$ cat config.mk
export PLATFORM = asap7
export DESIGN_NAME = id_ex_alu_decoder
export DESIGN_NICKNAME = d
export VERILOG_FILES = /design/src/rtl/alu_ctrl_pkg.sv /design/src/rtl/alu_ctrl_lut.sv /design/src/rtl/id_ex_alu_decoder.sv
export SDC_FILE = /design/constraint.sdc
export NUM_CORES = 1
export LEC_CHECK = 0
export BUFFER_PORTS_ARGS = -buffer_cell BUFx2_ASAP7_75t_R
export CAP_MARGIN = 25
export CORE_MARGIN = 0.75
export CORE_UTILIZATION = 40
export CORNER = BC
export DETAILED_ROUTE_END_ITERATION = 10
export GPL_TIMING_DRIVEN = 0
export HOLD_SLACK_MARGIN = 8.0
export PLACE_DENSITY = 0.7
export SYNTH_ARGS = -nofsm -noshare
export SYNTH_HDL_FRONTEND = slang
export SYNTH_SLANG_ARGS = --single-unit
$ cat constraint.sdc
# times in ps, capacitances in fF
create_clock -name clk -period 175 [get_ports clk]
set_clock_uncertainty 15 [all_clocks]
set_input_delay 8.75 -clock clk [delete_from_list [all_inputs] [get_ports clk]]
set_output_delay 8.75 -clock clk [all_outputs]
set_load 3 [all_outputs]
$ cat src/rtl/alu_ctrl_pkg.sv
// ----------------------------------------------------------------------------
// alu_ctrl_pkg
// Shared constants for the ID-stage ALU decoder:
//   - ALU_* : ALUControl codes consumed by the EX-stage ALU (0..29)
//   - OP_*  : MIPS primary opcodes (instr[31:26])
//   - FN_*  : R-type / SPECIAL2 function codes (instr[5:0])
//   - RT_*  : REGIMM rt selectors (instr[20:16]) for bgez/bltz
// ----------------------------------------------------------------------------
package alu_ctrl_pkg;

    // ALUControl codes
    localparam logic [4:0] ALU_ADD  = 5'd0;
    localparam logic [4:0] ALU_ADDI = 5'd1;
    localparam logic [4:0] ALU_SUB  = 5'd2;
    localparam logic [4:0] ALU_MUL  = 5'd3;
    localparam logic [4:0] ALU_LW   = 5'd4;
    localparam logic [4:0] ALU_SW   = 5'd5;
    localparam logic [4:0] ALU_SB   = 5'd6;
    localparam logic [4:0] ALU_LH   = 5'd7;
    localparam logic [4:0] ALU_LB   = 5'd8;
    localparam logic [4:0] ALU_SH   = 5'd9;
    localparam logic [4:0] ALU_BGEZ = 5'd10;
    localparam logic [4:0] ALU_BEQ  = 5'd11;
    localparam logic [4:0] ALU_BNE  = 5'd12;
    localparam logic [4:0] ALU_BGTZ = 5'd13;
    localparam logic [4:0] ALU_BLEZ = 5'd14;
    localparam logic [4:0] ALU_BLTZ = 5'd15;
    localparam logic [4:0] ALU_J    = 5'd16;
    localparam logic [4:0] ALU_JR   = 5'd17;
    localparam logic [4:0] ALU_JAL  = 5'd18;
    localparam logic [4:0] ALU_AND  = 5'd19;
    localparam logic [4:0] ALU_ANDI = 5'd20;
    localparam logic [4:0] ALU_OR   = 5'd21;
    localparam logic [4:0] ALU_NOR  = 5'd22;
    localparam logic [4:0] ALU_XOR  = 5'd23;
    localparam logic [4:0] ALU_ORI  = 5'd24;
    localparam logic [4:0] ALU_XORI = 5'd25;
    localparam logic [4:0] ALU_SLL  = 5'd26;
    localparam logic [4:0] ALU_SRL  = 5'd27;
    localparam logic [4:0] ALU_SLT  = 5'd28;
    localparam logic [4:0] ALU_SLTI = 5'd29;

    // Primary opcodes
    localparam logic [5:0] OP_RTYPE   = 6'b000000;
    localparam logic [5:0] OP_REGIMM  = 6'b000001;
    localparam logic [5:0] OP_J       = 6'b000010;
    localparam logic [5:0] OP_JAL     = 6'b000011;
    localparam logic [5:0] OP_BEQ     = 6'b000100;
    localparam logic [5:0] OP_BNE     = 6'b000101;
    localparam logic [5:0] OP_BLEZ    = 6'b000110;
    localparam logic [5:0] OP_BGTZ    = 6'b000111;
    localparam logic [5:0] OP_ADDI    = 6'b001000;
    localparam logic [5:0] OP_SLTI    = 6'b001010;
    localparam logic [5:0] OP_ANDI    = 6'b001100;
    localparam logic [5:0] OP_ORI     = 6'b001101;
    localparam logic [5:0] OP_XORI    = 6'b001110;
    localparam logic [5:0] OP_SPECIAL2 = 6'b011100;
    localparam logic [5:0] OP_LB      = 6'b100000;
    localparam logic [5:0] OP_LH      = 6'b100001;
    localparam logic [5:0] OP_LW      = 6'b100011;
    localparam logic [5:0] OP_SB      = 6'b101000;
    localparam logic [5:0] OP_SH      = 6'b101001;
    localparam logic [5:0] OP_SW      = 6'b101011;

    // Function codes
    localparam logic [5:0] FN_SLL = 6'b000000;
    localparam logic [5:0] FN_SRL = 6'b000010;
    localparam logic [5:0] FN_JR  = 6'b001000;
    localparam logic [5:0] FN_ADD = 6'b100000;
    localparam logic [5:0] FN_SUB = 6'b100010;
    localparam logic [5:0] FN_AND = 6'b100100;
    localparam logic [5:0] FN_OR  = 6'b100101;
    localparam logic [5:0] FN_XOR = 6'b100110;
    localparam logic [5:0] FN_NOR = 6'b100111;
    localparam logic [5:0] FN_SLT = 6'b101010;
    localparam logic [5:0] FN_MUL = 6'b000010;   // under OP_SPECIAL2

    // REGIMM rt selectors
    localparam logic [4:0] RT_BLTZ = 5'b00000;
    localparam logic [4:0] RT_BGEZ = 5'b00001;

endpackage

$ cat src/rtl/alu_ctrl_lut.sv
// ----------------------------------------------------------------------------
// alu_ctrl_lut
// Purely combinational decode of a MIPS instruction word into the ALUControl
// code and operand-select flags. Unknown encodings yield code 0, all flags 0,
// and illegal=1.
// Ports:
//   instr      in   32      instruction word
//   alu_ctrl   out  CTRL_W  ALUControl code
//   alu_src    out  1       B operand = immediate
//   shamt_sel  out  1       B operand = instr[10:6]
//   zero_ext   out  1       immediate is zero-extended
//   illegal    out  1       encoding not recognised
// ----------------------------------------------------------------------------
module alu_ctrl_lut
    import alu_ctrl_pkg::*;
#(
    parameter int CTRL_W = 5
) (
    input  logic [31:0]       instr,
    output logic [CTRL_W-1:0] alu_ctrl,
    output logic              alu_src,
    output logic              shamt_sel,
    output logic              zero_ext,
    output logic              illegal
);

    logic [5:0] op;
    logic [5:0] fn;
    logic [4:0] rt;
    logic [4:0] code;

    assign op = instr[31:26];
    assign fn = instr[5:0];
    assign rt = instr[20:16];

    assign alu_ctrl = CTRL_W'(code);

    always_comb begin
        // NOTE: every output gets a default before the case so no path can
        // leave one unassigned and infer a latch.
        code      = ALU_ADD;
        alu_src   = 1'b0;
        shamt_sel = 1'b0;
        zero_ext  = 1'b0;
        illegal   = 1'b0;

        unique case (op)
            OP_RTYPE: begin
                unique case (fn)
                    FN_ADD: code = ALU_ADD;
                    FN_SUB: code = ALU_SUB;
                    FN_AND: code = ALU_AND;
                    FN_OR:  code = ALU_OR;
                    FN_NOR: code = ALU_NOR;
                    FN_XOR: code = ALU_XOR;
                    FN_SLT: code = ALU_SLT;
                    FN_JR:  code = ALU_JR;
                    FN_SLL: begin code = ALU_SLL; shamt_sel = 1'b1; end
                    FN_SRL: begin code = ALU_SRL; shamt_sel = 1'b1; end
                    default: illegal = 1'b1;
                endcase
            end
            OP_SPECIAL2: begin
                if (fn == FN_MUL) code = ALU_MUL;
                else              illegal = 1'b1;
            end
            OP_ADDI: begin code = ALU_ADDI; alu_src = 1'b1; end
            OP_SLTI: begin code = ALU_SLTI; alu_src = 1'b1; end
            OP_ANDI: begin code = ALU_ANDI; alu_src = 1'b1; zero_ext = 1'b1; end
            OP_ORI:  begin code = ALU_ORI;  alu_src = 1'b1; zero_ext = 1'b1; end
            OP_XORI: begin code = ALU_XORI; alu_src = 1'b1; zero_ext = 1'b1; end
            OP_LW:   begin code = ALU_LW;   alu_src = 1'b1; end
            OP_SW:   begin code = ALU_SW;   alu_src = 1'b1; end
            OP_SB:   begin code = ALU_SB;   alu_src = 1'b1; end
            OP_LH:   begin code = ALU_LH;   alu_src = 1'b1; end
            OP_LB:   begin code = ALU_LB;   alu_src = 1'b1; end
            OP_SH:   begin code = ALU_SH;   alu_src = 1'b1; end
            OP_BEQ:  code = ALU_BEQ;
            OP_BNE:  code = ALU_BNE;
            OP_BLEZ: code = ALU_BLEZ;
            OP_BGTZ: code = ALU_BGTZ;
            OP_REGIMM: begin
                if      (rt == RT_BGEZ) code = ALU_BGEZ;
                else if (rt == RT_BLTZ) code = ALU_BLTZ;
                else                    illegal = 1'b1;
            end
            OP_J:    code = ALU_J;
            OP_JAL:  code = ALU_JAL;
            default: illegal = 1'b1;
        endcase
    end

endmodule

$ cat src/rtl/id_ex_alu_decoder.sv
// ----------------------------------------------------------------------------
// id_ex_alu_decoder
// ID-stage ALU decoder plus the ID/EX pipeline register for its outputs.
// Per edge: flush (bubble) beats stall (hold) beats load. A load with
// id_valid=0 also produces a bubble.
// Optional feature macro: ILLEGAL_CNT_EN -- saturating counter of illegal
// instructions loaded into ID/EX. Without it illegal_cnt is tied to 0.
// Ports:
//   clk, rst_n     clock, async active-low reset
//   id_valid       id_instr is a real instruction
//   id_instr       instruction from IF/ID
//   stall          hold ID/EX
//   flush          load a bubble into ID/EX
//   ex_valid       ID/EX holds a real instruction
//   ex_alu_ctrl    ALUControl code
//   ex_alu_src     B operand = immediate
//   ex_shamt_sel   B operand = shamt
//   ex_zero_ext    zero-extend immediate
//   ex_illegal     ID/EX holds an undecodable instruction
//   illegal_cnt    saturating illegal-instruction count
// ----------------------------------------------------------------------------
module id_ex_alu_decoder
    import alu_ctrl_pkg::*;
#(
    parameter int CTRL_W = 5,
    parameter int CNT_W  = 8
) (
    input  logic              clk,
    input  logic              rst_n,
    input  logic              id_valid,
    input  logic [31:0]       id_instr,
    input  logic              stall,
    input  logic              flush,
    output logic              ex_valid,
    output logic [CTRL_W-1:0] ex_alu_ctrl,
    output logic              ex_alu_src,
    output logic              ex_shamt_sel,
    output logic              ex_zero_ext,
    output logic              ex_illegal,
    output logic [CNT_W-1:0]  illegal_cnt
);

    logic [CTRL_W-1:0] dec_alu_ctrl;
    logic              dec_alu_src;
    logic              dec_shamt_sel;
    logic              dec_zero_ext;
    logic              dec_illegal;
    logic              load_en;

    alu_ctrl_lut #(.CTRL_W(CTRL_W)) u_lut (
        .instr     (id_instr),
        .alu_ctrl  (dec_alu_ctrl),
        .alu_src   (dec_alu_src),
        .shamt_sel (dec_shamt_sel),
        .zero_ext  (dec_zero_ext),
        .illegal   (dec_illegal)
    );

    // A normal load edge: neither flushed nor held.
    assign load_en = !flush && !stall;

    always_ff @(posedge clk or negedge rst_n) begin
        // NOTE: state is updated with non-blocking assignments so every
        // register samples pre-edge values regardless of statement order.
        if (!rst_n) begin
            ex_valid     <= 1'b0;
            ex_alu_ctrl  <= '0;
            ex_alu_src   <= 1'b0;
            ex_shamt_sel <= 1'b0;
            ex_zero_ext  <= 1'b0;
            ex_illegal   <= 1'b0;
        end else if (flush) begin
            ex_valid     <= 1'b0;
            ex_alu_ctrl  <= '0;
            ex_alu_src   <= 1'b0;
            ex_shamt_sel <= 1'b0;
            ex_zero_ext  <= 1'b0;
            ex_illegal   <= 1'b0;
        end else if (!stall) begin
            ex_valid <= id_valid;
            if (id_valid) begin
                ex_alu_ctrl  <= dec_alu_ctrl;
                ex_alu_src   <= dec_alu_src;
                ex_shamt_sel <= dec_shamt_sel;
                ex_zero_ext  <= dec_zero_ext;
                ex_illegal   <= dec_illegal;
            end else begin
                ex_alu_ctrl  <= '0;
                ex_alu_src   <= 1'b0;
                ex_shamt_sel <= 1'b0;
                ex_zero_ext  <= 1'b0;
                ex_illegal   <= 1'b0;
            end
        end
    end

`ifdef ILLEGAL_CNT_EN
    logic [CNT_W-1:0] cnt_q;

    always_ff @(posedge clk or negedge rst_n) begin
        if (!rst_n) begin
            cnt_q <= '0;
        end else if (load_en && id_valid && dec_illegal && (cnt_q != {CNT_W{1'b1}})) begin
            cnt_q <= cnt_q + 1'b1;
        end
    end

    assign illegal_cnt = cnt_q;
`else
    assign illegal_cnt = '0;
    logic unused_load_en;
    assign unused_load_en = load_en;
`endif

endmodule

==> metrics.txt, run 1 <==
number of port buffers 26; routed vias/inst 5.87; async set-reset flop share out of synthesis 1.00; Max-cap violations 0; # IOs 55; Mean Syn Cell Area 0.112 sq um; Pwr Density 9110 nW/um^2; top cells by area, synth DFFASRHQNx1 21%, OA21x2 8.4%, AO21x1 6.3%, INVx1 6.0%, OR3x1 5.3%; Die Width 8.24 microns; CP Max Fanout 8; synthesis-to-finish area growth 32.5%; TritonCTS buffer count 3; site row count 24; CTS tree done; minimum clock period 170 ps; commonest non-fill, non-tap cell in the layout BUFx2; DIE AREA 68.0 sq um; CP Data Required Time 174 ps; Crit Path Class primary input to flop; H-tree levels 1; Yosys cell types 37; DRT antenna net count 0; endpoint type of the worst setup path flop; gpl congestion 0.507; Slew Viols, Final 0; first-pass GRT wire length 633 microns; final count of hold timing violations 0; worst skew pair latency 28 ps; CTS max path bufs 2; core area 43.4 sq um; gr usage total 0.0715; Max Freq 5.89 GHz; CP Launch Type primary input; proportion of layout cells with a drive suffix above 1 0.517; diode count 0; vias post-DR 1633; WP data arrival 169 ps; area share of the largest cell type after synthesis 0.208; Remaining Overflow, GRT 0; final non-filler cell total 278; Die Y 8.24 microns; drt initial violations 35; overall power 0.220 mW; routed length per instance 1.34 microns; hpwl dp 285 microns; Mapped Area 18.2 sq um; largest net degree at the start of global routing 11; DRT Pass-1 Iters 2; clk sinks 10; status finished, final reports clean; DRC errors left 0; Clock Pin Slew Worst Setup and Hold Paths 13 ps; RSZ-0062 raised after global routing no; Slew Limit Headroom 0.747; min-delay worst type primary input to flop; Synth Instances 162; worst vdd ir 1.61 mV; #FFs+latches synth 10; Placed Cells incl. Taps 252; Resize count post-CTS 0; Filler Cells Inserted 276; vias in the first global route 1462; Pleak 14.5 nW; Main synth FF type DFFASRHQNx1; effective utilization at floorplan 0.419; CTS root buffer BUFx2; cell taking the most area after synthesis DFFASRHQNx1; Seq/Total Area, Yosys 0.208; fin nets 269; Final Cycle Share 0.971; Setup violations, final 0; commonest cells after routing, fill and taps aside 62 x BUFx2, 25 x INVx1, 15 x OA21x2; Syn. warnings 1; Routed WL 373 microns; Least-Margin Pin Slew 80.8 ps
## cell families after synthesis
kind of cell,count (synthesis),synth area share
and+or+nand+nor,51,0.281
other,2,0.00481
buffers and inverters,44,0.158
AOI/OAI and AO/OA,53,0.330
DFF,10,0.208
xor gates and xnor gates,2,0.0176
## flip-flops by register name, summed over array words and instances (netlist names)
name,flops
ex_alu_src,1
ex_illegal,1
ex_alu_ctrl,5
ex_shamt_sel,1
ex_valid,1
ex_zero_ext,1
## worst max-delay path: stages
cell     delay, ps
BUFx4f          13
OR4x2           33
OR3x2           26
OR2x2           21
OR4x2           31
BUFx2           15
OAI21x1          5
BUFx2           15
## area by class of cell
| class | count | area [sq um] | area share |
|---|---|---|---|
| tap | 48 | 1.40 | 0.0580 |
| clock buffer | 3 | 0.219 | 0.00907 |
| inverter | 26 | 1.18 | 0.0490 |
| timing repair buffer | 49 | 3.57 | 0.148 |
| sequential | 10 | 3.79 | 0.157 |
| buffer | 18 | 1.72 | 0.0713 |
| multi-input combinational | 106 | 11.4 | 0.475 |
| tie | 18 | 0.787 | 0.0326 |
## per-stage QoR
| step | util | cell area [sq um] | TNS, ps | hold WS (ps) | worst slack, ps |
|---|---|---|---|---|---|
| floorplan | - | 18.9 | 0 | -23.2 | 0.0735 |
| global placement | 0.512 | 22.2 | -30.2 | -1.58 | -8.84 |
| detailed placement | 0.512 | 22.2 | -30.8 | -1.65 | -8.95 |
| global route | 0.556 | 24.1 | 0 | 9.99 | 2.10 |
| CTS | 0.556 | 24.1 | 0 | 8.50 | 5.36 |
| finish | 0.556 | 24.1 | 0 | 9.08 | 5.16 |
## power by group
part | internal [mW] | switching (mW) | total (mW)
logic | 0.0603 | 0.0590 | 0.119
clock network | 0.0230 | 0.0254 | 0.0484
registers | 0.0510 | 0.00106 | 0.0521
total | 0.134 | 0.0854 | 0.220
## synthesized netlist by cell type (all sizes together) (3+ instances only)
cell / instances
AND4: 5
DFFASRHQN: 10
OAI21: 4
OA211: 6
OA22: 3
OA21: 15
OR2: 7
OR4: 9
OAI22: 5
NAND2: 5
OR3: 17
INV: 26
NOR2: 4
BUF: 18
AO21: 14
## layer usage
| layer | wire [microns] | track usage | vias up |
|---|---|---|---|
| M7 | 0 | 0 | - |
| M6 | 0 | 0 | 0 |
| M5 | 7 | 0.0194 | 0 |
| M4 | 37 | 0.0221 | 11 |
| M3 | 173 | 0.134 | 94 |
| M2 | 154 | 0.172 | 849 |
| M1 | - | - | 679 |
## path summary, 6_finish.rpt
kind	startpoint	end	slack, ps	depth (start not counted)
max	id_instr[31]	ex_shamt_sel	5	8
max in group asynchronous	rst_n	ex_alu_ctrl[0]	124	5
max reg2reg	ex_illegal	ex_illegal	50	4
min in group asynchronous	rst_n	ex_alu_src	10	5
min	id_valid	ex_alu_ctrl[4]	9	5
min reg2reg	ex_alu_src	ex_alu_src	24	1
## repair_timing
item	in CTS	in global routing
endpoints found under the setup margin	0	0
hold buffers	23	0
setup buffers	0	0
endpoints found under the hold margin	20	0
Note: power is estimated with default switching activity, not from simulation.
==> run 2: changes to the inputs <==
- CELL_PAD_IN_SITES_DETAIL_PLACEMENT: default -> 1
- CELL_PAD_IN_SITES_GLOBAL_PLACEMENT: default -> 1
- CORE_UTILIZATION: 40 -> 33
- PLACE_DENSITY: 0.7 -> 0.77
- SYNTH_HIERARCHICAL: default -> 1
- SYNTH_MINIMUM_KEEP_SIZE: default -> 0
==> metrics.txt, run 2 <==
Die Y 8.89 microns; # IOs 55; minimum clock period 166 ps; hpwl dp 329 microns; first-pass GRT wire length 721 microns; Main synth FF type DFFASRHQNx1; commonest cells after routing, fill and taps aside 51 x BUFx2, 19 x AND2x2, 17 x INVx1, 17 x AO32x1; RSZ-0062 raised after global routing no; Slew Viols, Final 0; Remaining Overflow, GRT 0; area share of the largest cell type after synthesis 0.210; Final Cycle Share 0.947; worst skew pair latency 28 ps; effective utilization at floorplan 0.337; DIE AREA 79.0 sq um; post-route cell area 23.4 sq um; drt initial violations 80; post-layout util 0.438; clk sinks 10; async set-reset flop share out of synthesis 1.00; CP Max Fanout 10; top cells by area, synth DFFASRHQNx1 21%, AO32x1 11%, AND2x2 9.2%, INVx1 4.6%, BUFx2 4.4%; status finished, final reports clean; final non-filler cell total 272; min-delay worst type primary input to async pin; Max-cap violations 0; placed cell areas 22.4 sq um; vias in the first global route 1713; worst vdd ir 1.37 mV; Clock Pin Slew Worst Setup and Hold Paths 13 ps; Seq/Total Area, Yosys 0.210; Commonest cells post-synth 19 x AND2x2, 19 x INVx1, 17 x AO32x1; max reg flops 5; DRT antenna net count 0; DRC errors left 0; vias post-DR 1641; cell taking the most area after synthesis DFFASRHQNx1; Crit Path Class primary input to flop; CTS tree done; overall power 0.217 mW; Pwr Density 9260 nW/um^2; H-tree levels 1; Setup violations, final 0; final count of hold timing violations 0; DRT Pass-1 Iters 3; site row count 27; WP data arrival 174 ps; Die Width 8.89 microns; #FFs+latches synth 10; largest net degree at the start of global routing 11; crit-path max cell delay 30 ps; Mapped Area 18.0 sq um; Filler Cells Inserted 411; CP max stage cell AND5x2; Mean Syn Cell Area 0.111 sq um; CTS max path bufs 2; CP Data Required Time 184 ps; CTS root buffer BUFx2; number of port buffers 26; gr usage total 0.0705; Slew Limit Headroom 0.877; synthesis-to-finish area growth 30.0%; Max Freq 6.04 GHz; endpoint type of the worst setup path flop; Largest Register ex_alu_ctrl; Routed WL 421 microns; Yosys cell types 36; CP Launch Type primary input; diode count 0; routed length per instance 1.55 microns; proportion of layout cells with a drive suffix above 1 0.500; Final TNS setup 0 ps; Synth Instances 162; Syn. warnings 33; gpl congestion 0.547; TritonCTS buffer count 3; commonest non-fill, non-tap cell in the layout BUFx2; Pleak 13.6 nW; Placed Cells incl. Taps 258; crit-path cells BUFx2 -> BUFx6f -> AND2x4 -> AND5x2 -> INVx2 -> OA211x2 -> OR3x2 -> AND2x2 -> AO32x1; Least-Margin Pin Slew 39.4 ps; core area 53.5 sq um; fin nets 257; routed vias/inst 6.03
-- run 2: cell types whose count changed after synthesis, sizes merged, moves of 5 or more --
cell / previous run / this run
AND2: 1 / 21
AO32: 1 / 17
OR3: 17 / 9
AO21: 14 / 8
OAI22: 5 / 0
OA21: 15 / 7
-- run 2: area by class of cell --
type	count	area, sq um	area share
buffer	18	1.71	0.0728
inverter	24	1.21	0.0516
clock buffer	3	0.219	0.00933
tie	18	0.787	0.0336
timing repair buffer	37	2.70	0.115
tap	54	1.57	0.0672
multi-input combinational	108	11.4	0.488
sequential	10	3.79	0.162
-- run 2: per-stage QoR --
stage | hold slack (ps) | worst slack, ps
final | 9.75 | 9.32
after global routing | 10.8 | 6.22
after CTS | 9.03 | 2.93
after detailed placement | -1.39 | -27.0
after global placement | -1.32 | -24.9
after floorplan | -23.2 | 1.26
-- run 2: path summary, 6_finish.rpt --
check	startpoint	to	slack [ps]	cells past startpoint
min	rst_n	ex_illegal	10	5
min in group clk	id_valid	ex_illegal	11	4
max	id_instr[29]	ex_illegal	9	9
max reg2reg	ex_valid	ex_valid	58	4
min reg2reg	ex_alu_ctrl[0]	ex_alu_ctrl[0]	34	2
max in group asynchronous	rst_n	ex_zero_ext	123	5
-- run 2: timing repair --
action / 4_1_cts / 5_1_grt
endpoints found under the hold margin: 20 / 0
gates resized for setup: 0 / 2
endpoints found under the setup margin: 0 / 1
setup buffers: 0 / 0
hold buffers: 11 / 0
-- run 2: cells by family after synthesis --
family | Yosys count | synth area share
xor+xnor | 2 | 0.0178
flops | 10 | 0.210
other cells | 2 | 0.00485
simple gates | 65 | 0.356
compound gates | 41 | 0.252
buf+inv | 42 | 0.159
-- run 2: power breakdown --
part | switching, mW | total [mW] | internal [mW]
Sequential | 0.000555 | 0.0525 | 0.0519
Clock | 0.0259 | 0.0490 | 0.0230
Combinational | 0.0605 | 0.116 | 0.0550
-- run 2: critical path, delay by kind of cell --
kind,cells,cell delay [ps]
AOI/OAI and AO/OA,2,46
and+or+nand+nor,4,82
buffers and inverters,3,36
-- run 2: per-layer routing --
layer	vias up	global-route usage	routed length (microns)
M1	668	-	-
M2	865	0.152	163
M3	84	0.147	208
M4	24	0.0138	29
M5	0	0.0277	19
M6	0	0	0
M7	-	0	0
